===== config.mk =====
export PLATFORM = asap7
export DESIGN_NAME = id_stage
export DESIGN_NICKNAME = d
export VERILOG_FILES = /design/src/rtl/riscv_pkg.sv /design/src/rtl/id_scoreboard.sv /design/src/rtl/id_stage.sv
export SDC_FILE = /design/constraint.sdc
export NUM_CORES = 1
export LEC_CHECK = 0
export ABC_AREA = 1
export BUFFER_PORTS_ARGS = -buffer_cell BUFx2_ASAP7_75t_R
export CORE_ASPECT_RATIO = 1.1
export CORE_MARGIN = 1
export CORE_UTILIZATION = 30
export CORNER = TC
export CTS_BUF_LIST = BUFx4_ASAP7_75t_R BUFx8_ASAP7_75t_R BUFx16f_ASAP7_75t_R
export DETAILED_ROUTE_END_ITERATION = 8
export PLACE_DENSITY = 0.48
export RECOVER_POWER = 100
export SYNTH_ARGS = -nofsm -noshare
export SYNTH_HDL_FRONTEND = slang
export SYNTH_SLANG_ARGS = --single-unit

===== constraint.sdc =====
# times in ps, capacitances in fF
create_clock -name clk -period 1116 [get_ports clk]
set_input_delay 111.6 -clock clk [delete_from_list [all_inputs] [get_ports clk]]
set_output_delay 111.6 -clock clk [all_outputs]
set_load 0.5 [all_outputs]

===== src/rtl/riscv_pkg.sv =====
// Shared RV64I decode definitions: opcodes, funct codes, ALU select codes
// (shared with EX), the output-register state type and immediate extraction.
package riscv_pkg;

  localparam int unsigned RISCV_XLEN = 64;

  localparam logic [6:0] OPC_OP     = 7'b0110011;
  localparam logic [6:0] OPC_OP_IMM = 7'b0010011;
  localparam logic [6:0] OPC_LUI    = 7'b0110111;
  localparam logic [6:0] OPC_AUIPC  = 7'b0010111;

  localparam logic [2:0] F3_ADD_SUB = 3'b000;
  localparam logic [2:0] F3_XOR     = 3'b100;
  localparam logic [2:0] F3_OR      = 3'b110;
  localparam logic [2:0] F3_AND     = 3'b111;

  localparam logic [6:0] F7_BASE = 7'b0000000;
  localparam logic [6:0] F7_ALT  = 7'b0100000;

  localparam logic [3:0] RISCV_ALU_ADD = 4'd0;
  localparam logic [3:0] RISCV_ALU_SUB = 4'd1;
  localparam logic [3:0] RISCV_ALU_XOR = 4'd2;
  localparam logic [3:0] RISCV_ALU_OR  = 4'd3;
  localparam logic [3:0] RISCV_ALU_AND = 4'd4;

  typedef enum logic {
    OUT_EMPTY = 1'b0,
    OUT_FULL  = 1'b1
  } out_state_t;

  // I-type immediate, sign-extended to RISCV_XLEN
  function automatic logic [RISCV_XLEN-1:0] imm_i(input logic [31:0] inst);
    return {{(RISCV_XLEN-12){inst[31]}}, inst[31:20]};
  endfunction

  // U-type immediate (upper 20 bits, low 12 zero), sign-extended to RISCV_XLEN
  function automatic logic [RISCV_XLEN-1:0] imm_u(input logic [31:0] inst);
    return {{(RISCV_XLEN-32){inst[31]}}, inst[31:12], 12'h000};
  endfunction

endpackage


===== src/rtl/id_scoreboard.sv =====
// Busy bitmap of in-flight destination registers plus the RAW hazard check.
// A writeback in the same cycle already counts as retired (bypass), and a
// source matched by the forwarding inputs is satisfied without stalling.
module id_scoreboard
  import riscv_pkg::*;
#(
  parameter int NREG = 32
) (
  input  logic       clk,
  input  logic       rst,
  input  logic       set_en,
  input  logic [4:0] set_rd,
  input  logic       wb_valid,
  input  logic [4:0] wb_rd,
  input  logic       kill_en,
  input  logic [4:0] kill_rd,
  input  logic [4:0] rs1,
  input  logic       rs1_used,
  input  logic [4:0] rs2,
  input  logic       rs2_used,
  input  logic       fwd_valid,
  input  logic [4:0] fwd_rd,
  output logic       fwd1_hit,
  output logic       fwd2_hit,
  output logic       hazard
);

  logic [NREG-1:0] busy;
  logic [NREG-1:0] busy_eff;
  logic [NREG-1:0] wb_mask;
  logic [NREG-1:0] kill_mask;
  logic [NREG-1:0] set_mask;
  logic            rs1_busy;
  logic            rs2_busy;

  assign wb_mask   = wb_valid ? (NREG'(1) << wb_rd)   : '0;
  assign kill_mask = kill_en  ? (NREG'(1) << kill_rd) : '0;
  assign set_mask  = set_en   ? (NREG'(1) << set_rd)  : '0;
  assign busy_eff  = busy & ~wb_mask;

  // Hazard evaluation: x0 is never busy; forwarding satisfies a busy source
  always_comb begin
    rs1_busy = (rs1 != 5'd0) && busy_eff[rs1];
    rs2_busy = (rs2 != 5'd0) && busy_eff[rs2];
    fwd1_hit = fwd_valid && (fwd_rd == rs1) && rs1_busy;
    fwd2_hit = fwd_valid && (fwd_rd == rs2) && rs2_busy;
    hazard   = (rs1_used && rs1_busy && !fwd1_hit) ||
               (rs2_used && rs2_busy && !fwd2_hit);
  end

  // Busy update: clears (writeback, flushed entry) first, then set wins
  always_ff @(posedge clk) begin
    if (rst) begin
      busy <= '0;
    end else begin
      busy    <= (busy & ~wb_mask & ~kill_mask) | set_mask;
      busy[0] <= 1'b0;
    end
  end

endmodule


===== src/rtl/id_stage.sv =====
// RV64I decode stage: decodes one IF instruction per cycle into the EX operand
// bundle held in a one-entry output register, with scoreboard RAW stalls.
// Optional macro RISCV_ID_FWD_EN adds fwd_valid/fwd_rd/fwd_data EX forwarding.
//
// Handshake: IF transfers when if_valid && id_ready; EX transfers when
// ex_valid && ex_ready. ex_valid is never withdrawn and the bundle never changes
// while ex_ready is low, except that flush drops the held entry.
module id_stage
  import riscv_pkg::*;
#(
  parameter int XLEN = 64,
  parameter int NREG = 32
) (
  input  logic            clk,
  input  logic            rst,
  input  logic            flush,
  input  logic            if_valid,
  input  logic [31:0]     if_inst,
  input  logic [XLEN-1:0] if_pc,
  output logic            id_ready,
  output logic [4:0]      rs1_addr,
  output logic [4:0]      rs2_addr,
  input  logic [XLEN-1:0] rs1_data,
  input  logic [XLEN-1:0] rs2_data,
  input  logic            wb_valid,
  input  logic [4:0]      wb_rd,
`ifdef RISCV_ID_FWD_EN
  input  logic            fwd_valid,
  input  logic [4:0]      fwd_rd,
  input  logic [XLEN-1:0] fwd_data,
`endif
  output logic            ex_valid,
  input  logic            ex_ready,
  output logic [XLEN-1:0] oprand1,
  output logic [XLEN-1:0] oprand2,
  output logic [7:0]      aluop,
  output logic [3:0]      alusel,
  output logic [4:0]      ex_rd,
  output logic            ex_rd_we,
  output logic            ex_illegal,
  output logic [XLEN-1:0] ex_pc
);

`ifndef RISCV_ID_FWD_EN
  logic            fwd_valid;
  logic [4:0]      fwd_rd;
  logic [XLEN-1:0] fwd_data;
  assign fwd_valid = 1'b0;
  assign fwd_rd    = 5'd0;
  assign fwd_data  = '0;
`endif

  out_state_t      state;
  logic [6:0]      opcode;
  logic [2:0]      funct3;
  logic [6:0]      funct7;
  logic [4:0]      rd;
  logic            rs1_used;
  logic            rs2_used;
  logic            fwd1_hit;
  logic            fwd2_hit;
  logic            hazard;
  logic            accept;
  logic [XLEN-1:0] src1;
  logic [XLEN-1:0] src2;
  logic            dec_legal;
  logic [3:0]      dec_alusel;
  logic [XLEN-1:0] dec_op1;
  logic [XLEN-1:0] dec_op2;
  logic            dec_we;

  assign opcode   = if_inst[6:0];
  assign rd       = if_inst[11:7];
  assign funct3   = if_inst[14:12];
  assign funct7   = if_inst[31:25];
  assign rs1_addr = if_inst[19:15];
  assign rs2_addr = if_inst[24:20];

  assign rs1_used = (opcode == OPC_OP) || (opcode == OPC_OP_IMM);
  assign rs2_used = (opcode == OPC_OP);

  assign id_ready = !rst && !flush && (!ex_valid || ex_ready) && !hazard;
  assign accept   = if_valid && id_ready;

  // Source operand values: x0 reads zero, a forwarded producer overrides the regfile
  always_comb begin
    src1 = '0;
    src2 = '0;
    if (rs1_addr != 5'd0) src1 = fwd1_hit ? fwd_data : rs1_data;
    if (rs2_addr != 5'd0) src2 = fwd2_hit ? fwd_data : rs2_data;
  end

  // Instruction decode into the EX bundle; unsupported encodings give zero operands
  always_comb begin
    dec_legal  = 1'b0;
    dec_alusel = RISCV_ALU_ADD;
    dec_op1    = '0;
    dec_op2    = '0;
    case (opcode)
      OPC_OP: begin
        dec_op1 = src1;
        dec_op2 = src2;
        if (funct7 == F7_BASE) begin
          case (funct3)
            F3_ADD_SUB: begin dec_legal = 1'b1; dec_alusel = RISCV_ALU_ADD; end
            F3_XOR:     begin dec_legal = 1'b1; dec_alusel = RISCV_ALU_XOR; end
            F3_OR:      begin dec_legal = 1'b1; dec_alusel = RISCV_ALU_OR;  end
            F3_AND:     begin dec_legal = 1'b1; dec_alusel = RISCV_ALU_AND; end
            default:    dec_legal = 1'b0;
          endcase
        end else if ((funct7 == F7_ALT) && (funct3 == F3_ADD_SUB)) begin
          dec_legal  = 1'b1;
          dec_alusel = RISCV_ALU_SUB;
        end
      end
      OPC_OP_IMM: begin
        dec_op1 = src1;
        dec_op2 = XLEN'(imm_i(if_inst));
        case (funct3)
          F3_ADD_SUB: begin dec_legal = 1'b1; dec_alusel = RISCV_ALU_ADD; end
          F3_XOR:     begin dec_legal = 1'b1; dec_alusel = RISCV_ALU_XOR; end
          F3_OR:      begin dec_legal = 1'b1; dec_alusel = RISCV_ALU_OR;  end
          F3_AND:     begin dec_legal = 1'b1; dec_alusel = RISCV_ALU_AND; end
          default:    dec_legal = 1'b0;
        endcase
      end
      OPC_LUI: begin
        dec_legal = 1'b1;
        dec_op2   = XLEN'(imm_u(if_inst));
      end
      OPC_AUIPC: begin
        dec_legal = 1'b1;
        dec_op1   = if_pc;
        dec_op2   = XLEN'(imm_u(if_inst));
      end
      default: dec_legal = 1'b0;
    endcase
    if (!dec_legal) begin
      dec_alusel = RISCV_ALU_ADD;
      dec_op1    = '0;
      dec_op2    = '0;
    end
  end

  assign dec_we = dec_legal && (rd != 5'd0);

  id_scoreboard #(.NREG(NREG)) u_scoreboard (
    .clk       (clk),
    .rst       (rst),
    .set_en    (accept && dec_we),
    .set_rd    (rd),
    .wb_valid  (wb_valid),
    .wb_rd     (wb_rd),
    .kill_en   (flush && ex_valid && ex_rd_we),
    .kill_rd   (ex_rd),
    .rs1       (rs1_addr),
    .rs1_used  (rs1_used),
    .rs2       (rs2_addr),
    .rs2_used  (rs2_used),
    .fwd_valid (fwd_valid),
    .fwd_rd    (fwd_rd),
    .fwd1_hit  (fwd1_hit),
    .fwd2_hit  (fwd2_hit),
    .hazard    (hazard)
  );

  // Output register FSM: EMPTY/FULL with registered bundle; flush drops the entry
  always_ff @(posedge clk) begin
    if (rst) begin
      state      <= OUT_EMPTY;
      ex_valid   <= 1'b0;
      oprand1    <= '0;
      oprand2    <= '0;
      aluop      <= 8'd0;
      alusel     <= RISCV_ALU_ADD;
      ex_rd      <= 5'd0;
      ex_rd_we   <= 1'b0;
      ex_illegal <= 1'b0;
      ex_pc      <= '0;
    end else if (flush) begin
      state    <= OUT_EMPTY;
      ex_valid <= 1'b0;
    end else if (accept) begin
      state      <= OUT_FULL;
      ex_valid   <= 1'b1;
      oprand1    <= dec_op1;
      oprand2    <= dec_op2;
      aluop      <= {1'b0, opcode};
      alusel     <= dec_alusel;
      ex_rd      <= rd;
      ex_rd_we   <= dec_we;
      ex_illegal <= !dec_legal;
      ex_pc      <= if_pc;
    end else if ((state == OUT_FULL) && ex_ready) begin
      state    <= OUT_EMPTY;
      ex_valid <= 1'b0;
    end
  end

endmodule


# --- Word level (Yosys, flattened, before mapping) ---
# Index checks and enable logic that the tools add are counted.
word_totals:
  register_bits: 243
  output_inout_bits: 223
  word_cells: 87
classes:
  n_lt_le_gt_ge: 2
  eq_ne: 8
  shift: 3
  muxes: 24
  bitwise: 6
  n_reduce_logical: 33
ops:
  columns: ["operator", "n"]
  rows:
  - ["two-way mux 64 bit", 4]
  - ["case mux 64 bit (3 select lines)", 1]
  - ["case mux 64 bit (2 select lines)", 1]
  - ["two-way mux 32 bit", 3]
  - ["left shift 1 x 5 -> 32 bit, first input constant", 3]
  - ["bitwise AND 32 bit", 2]
  - ["NOT 32 bit", 2]
  - ["bitwise OR 32 bit", 1]
  - ["== test 7 x 6 -> 1 bit, second input constant", 3]
  - ["nonzero test 5 bit", 3]
  - ["== test 7 x 5 -> 1 bit, second input constant", 2]
  - ["logical AND 1 bit", 14]
  - ["less-than comparator 5 x 6 -> 1 bit, second input constant", 2]
  - ["binary-select mux 1 bit (select 5 bit)", 2]
  - ["== test 3 bit, second input constant", 3]
  - ["case mux 3 bit (3 select lines)", 1]
  - ["two-way mux 1 bit", 8]
  - ["logical NOT 7 bit", 1]
  - ["case mux 3 bit (2 select lines)", 1]
  - ["OR reduction 2 bit", 3]
  - ["logical NOT 1 bit", 5]
  - ["two-way mux 4 bit", 1]
  - ["OR reduction 4 bit", 1]
  - ["logical NOT 3 bit", 1]
  - ["6 further kinds", 8]

# --- Longest topological paths before layout ---
# Gate-level depths: netlist of the first run.
logic_depth:
  depth_word: 15
  mapped_depth: 17

# --- Cells and area by module ---
# Synthesis of the first run repeated with hierarchy kept, for this count alone.
hier_totals:
  cells_unflattened: 1969
  area_unflattened_um2: 221.266
by_module_without_submodules:
  columns: ["module", "n_inst", "cells_each", "area_each_um2", "seq_area_each_um2"]
  rows:
  - ["id_stage", 1, 1540, 172.802, 61.236]
  - ["id_scoreboard", 1, 429, 48.464, 9.040]

# --- Worst setup path after synthesis of the first run ---
# OpenSTA, ideal clock, no wires.
synth_path:
  path_type: "input to register"
  startpoint: "in if_inst[6]"
  endpoint: "reg u_scoreboard.busy[13]"
  t_arrival_ps: 426.6
  setup_slack_ps: 668.0
  stages: 14
  n_path_buf: 1
  cell_sequence: "INVx1 > AND3x1 > AND3x1 > INVx1 > OR3x1 > AND2x2 > INVx1 > NOR2x1 > INVx2 > OAI21x1 > INVx1 > BUFx2 > NAND3x1 > AOI21x1"
synth_via:
  elab_chain_cells: 10
  word_cells_on_any_way: 17
  cone_classes: "eq/ne (4); mux (2); bitwise (1); reduce/logical (10)"
synth_lines:
  columns: ["element", "line_no", "text"]
  rows:
  - ["start, declared", "id_stage.sv:18", "input logic [31:0] if_inst,"]
  - ["== test 7 x 6 -> 1 bit / == test 7 x 5 -> 1 bit (equally long branches)", "id_stage.sv:79, id_stage.sv:80, id_stage.sv:99", null]
  - ["logical OR 1 bit", "id_stage.sv:79", "assign rs1_used = (opcode == OPC_OP) || (opcode == OPC_OP_IMM);"]
  - ["logical AND 1 bit", "id_scoreboard.sv:47", "hazard = (rs1_used && rs1_busy && !fwd1_hit) ||"]
  - ["logical OR 1 bit", "id_scoreboard.sv:47", null]
  - ["logical NOT 1 bit", "id_stage.sv:82", "assign id_ready = !rst && !flush && (!ex_valid || ex_ready) && !hazard;"]
  - ["logical AND 1 bit", "id_stage.sv:82", null]
  - ["logical AND 1 bit", "id_stage.sv:83", "assign accept = if_valid && id_ready;"]
  - ["logical AND 1 bit (*)", "id_stage.sv:150", ".set_en (accept && dec_we),"]
  - ["two-way mux 32 bit (*)", "id_scoreboard.sv:38", "assign set_mask = set_en ? (NREG'(1) << set_rd) : '0;"]
  - ["bitwise OR 32 bit (*)", "id_scoreboard.sv:56", "busy <= (busy & ~wb_mask & ~kill_mask) | set_mask;"]
  - ["end signal, assigned", "id_scoreboard.sv:56", null]
  - ["end, declared", "id_scoreboard.sv:28", "logic [NREG-1:0] busy;"]
# Every way passes the cells marked *; elsewhere a longest branch is shown, timed or not.
# A chain may end at the register's enable or synchronous reset.

# --- Final worst setup path of the first run ---
layout_path:
  startpoint: "in if_inst[3]"
  endpoint: "reg alusel[1]"
layout_via:
  elab_chain_cells: 8
  word_cells_on_any_way: 16
  cone_classes: "eq/ne (4); mux (3); reduce/logical (9)"
layout_lines:
  columns: ["element", "line_no", "text"]
  rows:
  - ["== test 7 x 6 -> 1 bit / == test 7 x 5 -> 1 bit (equally long branches)", "id_stage.sv:79, id_stage.sv:80, id_stage.sv:99", null]
  - ["logical OR 1 bit", "id_stage.sv:79", null]
  - ["logical AND 1 bit", "id_scoreboard.sv:47", null]
  - ["logical OR 1 bit", "id_scoreboard.sv:47", null]
  - ["logical NOT 1 bit", "id_stage.sv:82", null]
  - ["logical AND 1 bit", "id_stage.sv:82", null]
  - ["logical AND 1 bit", "id_stage.sv:83", null]
  - ["AND reduction 2 bit (no source line)", null, null]
  - ["end signal, assigned", "id_stage.sv:189", "alusel <= dec_alusel;"]
  - ["end, declared", "id_stage.sv:37", "output logic [3:0] alusel,"]
# Parallel ways exist; a longest one is shown, timed or not.

==> impl_metrics.toml, run 1 <==
[power_and_ir_drop]
ir_worst_vdd_mv = 0.920
p_per_area_nw_per_um2 = 2210
p_leak_nw = 218
p_clk_share_pct = 38.6
p_comb_share_pct = 13.8
internal_power_uw = 404
power.switching_uw = 153
swShare_pct = 27.5
sequentialPowerShare_pct = 47.6

[route]
dr_total_vias = 17100
ant_nets = 0
drtIter0Drc = 259
drt-wirelength-per-cell_um = 2.88
viasPerCell = 7.25
wl_m2_mm = 2.52
drc = 0
dr.pass1.iters = 4
routed_wl_mm = 6.82
wl_m4_um = 662
wl_m3_mm = 3.20

[timing]
worst_pin_slew_ps = 467
rsz0062_at_grt = "false"
fin_skew_ps = 8.94
fmax_ghz = 1.25
maxSlewHeadroom_pct = -46.0
hold-worst-slack_ps = 44.9
final-setup-viol-count = 0
drv_slew = 97
period_share_pct = 71.8
period_needed_ps = 801
fin_setup_tns_ps = 0
hold_viol = 0

[clock_network]
cts_tree = "built"
post_cts.repair.setup_buffers = 0
cts-htree-levels = 1
clk_latency_ps = 87
cts.sinks = 241
path_clk_slew_ps = 22
hold_buffers = 0
cts_resized = 0
numCtsBuffers = 16
root_buffer = "BUFx8"
clockBufferDepth = 3

[grt]
grt_pass1_vias = 15600
grt_overflow_total = 0
grt_pass1_wl_mm = 9.84
grt_usage_pct = 9.48
grt_max_degree = 120

[synth]
ys_async_sr_fraction_pct = 0
synth_flop_cell = "DFFHQNx1"
synthCells = 1763
synth_compound_area_share_pct = 30.2
ys_types = 28
post_synth.cell_area_avg_um2 = 0.123
synthSimpleGateAreaFrac_pct = 25.3
synthXorXnorAreaFrac_pct = 0
ys_seq_area_share_pct = 32.3
synthAdderAreaFrac_pct = 0
syn_area_um2 = 217
synth_comb_area_leader = "compound AO/OA/AOI/OAI gates"
ys_ff_latch = 241
yosys_warnings = 1

[floorplanning]
core_area_um2 = 719
start_util_pct = 30.2
core.rowCount = 104
fp.dieH_um = 30.2
dieArea_um2 = 836
boundaryPins = 458
die_w_um = 27.7

[finish]
final_cell_mix = "BUFx2, AOI21x1, INVx1"
final_layout_size_suffix_gt1_share_pct = 25.8
syn_to_final_growth_pct = 16.3
n_antenna_cell = 0
fin_nets = 2331
final_common_cell = "BUFx2"

[worst_setup_path]
crit_fanout = 66
cp.arrival_ps = 870
cp-start-kind = "primary input"
critPathRequiredTime_ps = 1184
path_class = "primary input to flip-flop"
cp-end-kind = "flip-flop"

[placement]
place_congestion = 0.578
io_buffers = 455
hpwlAfterDp_mm = 5.06

[status]
failed_checks = "slew limit"
status = "finished, violations left"

[worst_hold_path]
hold_class = "primary input to flip-flop"

[flow_run]
maxCapViolations = 0
sequential cells by signal, indices dropped and copies added, names as in the netlist:
signal,count
aluop,7
alusel,3
ex_rd,5
oprand1,64
state,1
ex_pc,64
u_scoreboard.busy,31
ex_illegal,1
oprand2,64
ex_rd_we,1
cells by family (layout without fill, tap and decap cells):
group	after synthesis	after routing
other	1	2
AND/OR/NAND/NOR	510	510
buffers and inverters	439	780
flip-flops	241	241
AO/OA/AOI/OAI	572	572
metal layers:
metal,share of wire [%],track usage [%],up-vias
M7,0,0,-
M6,0,0,0
M5,6.3,3.70,0
M4,9.7,3.13,332
M3,47,18.6,1012
M2,37,20.9,9322
M1,-,-,6476
layout make-up:
type / count / area, µm²
Tie cell: 2 / 0.0875
Clock buffer: 22 / 6.04
Multi-Input combinational cell: 1082 / 120
Sequential cell: 241 / 70.3
Timing Repair Buffer: 474 / 35.4
Tap cell: 261 / 7.61
Fill cell: 3677 / 466
Clock inverter: 5 / 0.365
Inverter: 279 / 12.4
power groups by stage:
stage          combinational (mW)  sequential, mW  clock (mW)
6_report                   0.0768           0.265       0.215
5_1_grt                    0.0810           0.265       0.227
4_1_cts                    0.0772           0.266       0.219
3_5_place_dp               0.0771           0.274           0
3_3_place_gp               0.0770           0.274           0
2_1_floorplan              0.0510           0.274           0
final timing paths:
check	startpoint	to	slack [ps]	cells past startpoint
min reg2reg	ex_pc[25]$_SDFFE_PP0P_	ex_pc[25]$_SDFFE_PP0P_	53	1
min	if_pc[4]	ex_pc[4]$_SDFFE_PP0P_	45	3
max reg2reg	u_scoreboard.busy[11]$_SDFF_PP0_	alusel[1]$_SDFFE_PP0P_	495	13
max	if_inst[3]	alusel[1]$_SDFFE_PP0P_	315	15
cell usage after synthesis (3+ instances only):
library cell | count | area [µm²]
AND2x2 | 16 | 1.40
AND3x1 | 32 | 2.80
AND4x1 | 6 | 0.612
AO21x1 | 46 | 4.02
AO221x1 | 12 | 1.75
AO32x1 | 84 | 9.80
AOI21x1 | 309 | 36.0
BUFx2 | 102 | 7.44
BUFx3 | 26 | 2.27
BUFx4 | 4 | 0.408
BUFx6f | 26 | 3.79
DFFHQNx1 | 241 | 70.3
INVx1 | 272 | 11.9
INVx2 | 6 | 0.350
NAND2x1 | 235 | 20.6
NAND3x1 | 121 | 19.4
NOR2x1 | 69 | 6.04
NOR3x1 | 17 | 2.73
OA21x2 | 13 | 1.33
OAI21x1 | 108 | 12.6
OR2x2 | 3 | 0.262
OR3x1 | 6 | 0.525
per-stage QoR:
stage          instances  cell area (µm²)  setup slack, ps  power (mW)  util, %
3_5_place_dp        2338              246              335       0.351     34.3
5_1_grt             2366              253              287       0.573     35.2
4_1_cts             2365              253              419       0.562     35.1
6_report            2366              253              315       0.557     35.2
2_1_floorplan       1764              217              668       0.325        -
3_3_place_gp        2338              246              345       0.351     34.3
worst max-delay path, stage by stage:
cell and delay (ps):
BUFx2 16, INVx1 10, AND3x1 59, AND2x2 50, INVx1 23, NOR2x1 14
BUFx2 100, INVx1 31, AOI21x1 32, NOR3x1 23, BUFx2 51, BUFx2 122
BUFx24 82, AO21x1 50, NOR2x1 11
(Power assumes the default switching activity.)
==> inputs of run 2 (changes only) <==
Settings changed: ABC_AREA 1 to 0, PLACE_DENSITY 0.48 to 0.5.
Clock period 1116 ps to 660 ps, I/O delays scaled along.
==> impl_metrics.toml, run 2 <==
[status]
status = "finished, violations left"
failed_checks = "slew limit"

[clock_network]
cts_resized = 0
cts_tree = "built"
path_clk_slew_ps = 18
hold_buffers = 0
root_buffer = "BUFx8"
clockBufferDepth = 3
cts.sinks = 241
clk_latency_ps = 88
post_cts.repair.setup_buffers = 0
cts-htree-levels = 1
numCtsBuffers = 16

[floorplanning]
dieArea_um2 = 782
core_area_um2 = 666
boundaryPins = 458
fp.dieH_um = 29.2
start_util_pct = 30.3
core.rowCount = 100
die_w_um = 26.8

[timing]
fin_setup_tns_ps = 0
maxSlewHeadroom_pct = -2.96
rsz0062_at_grt = "false"
fmax_ghz = 1.77
worst_pin_slew_ps = 329
fin_skew_ps = 8.62
final-setup-viol-count = 0
period_share_pct = 85.7
period_needed_ps = 566
drv_slew = 86
hold_viol = 0

[synth]
ys_seq_area_share_pct = 34.8
syn_area_um2 = 202
synthCells = 1756
ys_ff_latch = 241
synth.most_common_cell = "AO21x1"
yosys_warnings = 1
ys_async_sr_fraction_pct = 0
synthTopCellsByArea = "DFFHQNx1, AO21x1, NOR2x1, AND4x1, BUFx2"
post_synth.cell_area_avg_um2 = 0.115
synth_top_area_share_pct = 34.8
ys_types = 41
yosys.area.top_type = "DFFHQNx1"
ys_top_cells_by_count = "AO21x1, INVx1, DFFHQNx1"
synth_flop_cell = "DFFHQNx1"

[worst_setup_path]
cp_num_buf_inv = 3
path_cells = "BUFx2 > INVx1 > AND3x1 > OA33x2 > OA211x2 > OR4x1 > AOI221x1 > BUFx2 > AND3x1 > AO22x1"
critPathRequiredTime_ps = 730
cp.arrival_ps = 635
cp-end-kind = "flip-flop"
max_stage_delay_ps = 147
crit_fanout = 85
cp-start-kind = "primary input"
cp_top_family = "buffers and inverters"
path_class = "primary input to flip-flop"
cp_slowest_cell = "BUFx2"

[route]
dr.pass1.iters = 5
drc = 0
dr_total_vias = 17900
drt-wirelength-per-cell_um = 3.04
routed_wl_mm = 6.91
ant_nets = 0
drtIter0Drc = 511
viasPerCell = 7.86

[grt]
grt_pass1_vias = 16300
grt_pass1_wl_mm = 9.94
grt_max_degree = 105
grt_overflow_total = 0
grt_usage_pct = 10.0

[placement]
dp_cells = 2246
hpwlAfterDp_mm = 4.85
io_buffers = 455
place_congestion = 0.578

[flow_run]
maxCapViolations = 0

[finish]
n_antenna_cell = 0
final_cell_mix = "BUFx2, AO21x1, INVx1"
syn_to_final_growth_pct = 16.7
final_common_cell = "BUFx2"
fin_nets = 2300
final_layout_size_suffix_gt1_share_pct = 29.6
largest_registers = "ex_pc x64, oprand1 x64, oprand2 x64"
fillCellCount = 3358
final_cells = 2275

[worst_hold_path]
hold_class = "primary input to flip-flop"

[power_and_ir_drop]
p_total_uw = 943
p_leak_nw = 226
ir_worst_vdd_mv = 2.22
p_per_area_nw_per_um2 = 4000
run 2: final timing paths:
path / startpoint / end / slack, ps / cells after the start
worst max register to register: u_scoreboard.busy[27]$_SDFF_PP0_ / u_scoreboard.busy[20]$_SDFF_PP0_ / 114 / 10
worst min-delay path: if_pc[49] / ex_pc[49]$_SDFFE_PP0P_ / 9 / 3
worst min register to register: aluop[3]$_SDFFE_PP0P_ / aluop[3]$_SDFFE_PP0P_ / 58 / 1
worst max-delay path: if_inst[15] / u_scoreboard.busy[20]$_SDFF_PP0_ / 94 / 10
run 2: worst reg2reg max path, stage by stage (launching register included):
cell	delay [ps]
DFFHQNx1	50
INVx1	9
OA31x2	31
AND2x2	22
OA33x2	34
OA211x2	36
OR4x1	41
AOI221x1	31
BUFx2	148
AND3x1	93
AO22x1	36
run 2: layout make-up:
cell class | count | area, µm² | share of cell area (%)
Multi-Input combinational cell | 1072 | 106 | 45.0
Tap cell | 200 | 5.83 | 2.47
Tie cell | 2 | 0.0875 | 0.0371
Inverter | 255 | 11.2 | 4.75
Sequential cell | 241 | 70.3 | 29.8
Clock buffer | 22 | 6.25 | 2.65
Timing Repair Buffer | 477 | 35.7 | 15.1
Clock inverter | 6 | 0.496 | 0.210
run 2: cell families after synthesis:
logic type / after synthesis / share of synthesized area [%]
AND/OR/NAND/NOR: 587 / 27.1
other: 1 / 0.0216
buffers and inverters: 442 / 12.5
AO/OA/AOI/OAI: 485 / 25.6
flip-flops: 241 / 34.8
run 2: per-layer routing:
layer	routed length, µm	global-route usage, %	share of wire (%)
M2	2630	23.3	38
M7	0	0	0
M4	824	3.73	12
M5	345	3.20	5.0
M3	3110	19.1	45
M6	0	0	0
run 2: through the flow:
stage,setup slack [ps],util (%),hold slack (ps),instance area [µm²]
5_1_grt,85.8,35.4,2.74,236
4_1_cts,153,35.5,4.24,236
2_1_floorplan,224,-,56.5,202
3_3_place_gp,99.9,34.4,58.5,230
6_report,94.3,35.4,8.89,236
3_5_place_dp,99.9,34.4,59.0,230
run 2: power breakdown:
part,switching [mW],internal (mW)
Combinational,0.0713,0.0479
Clock,0.170,0.203
Sequential,0.00664,0.444
Total,0.248,0.695
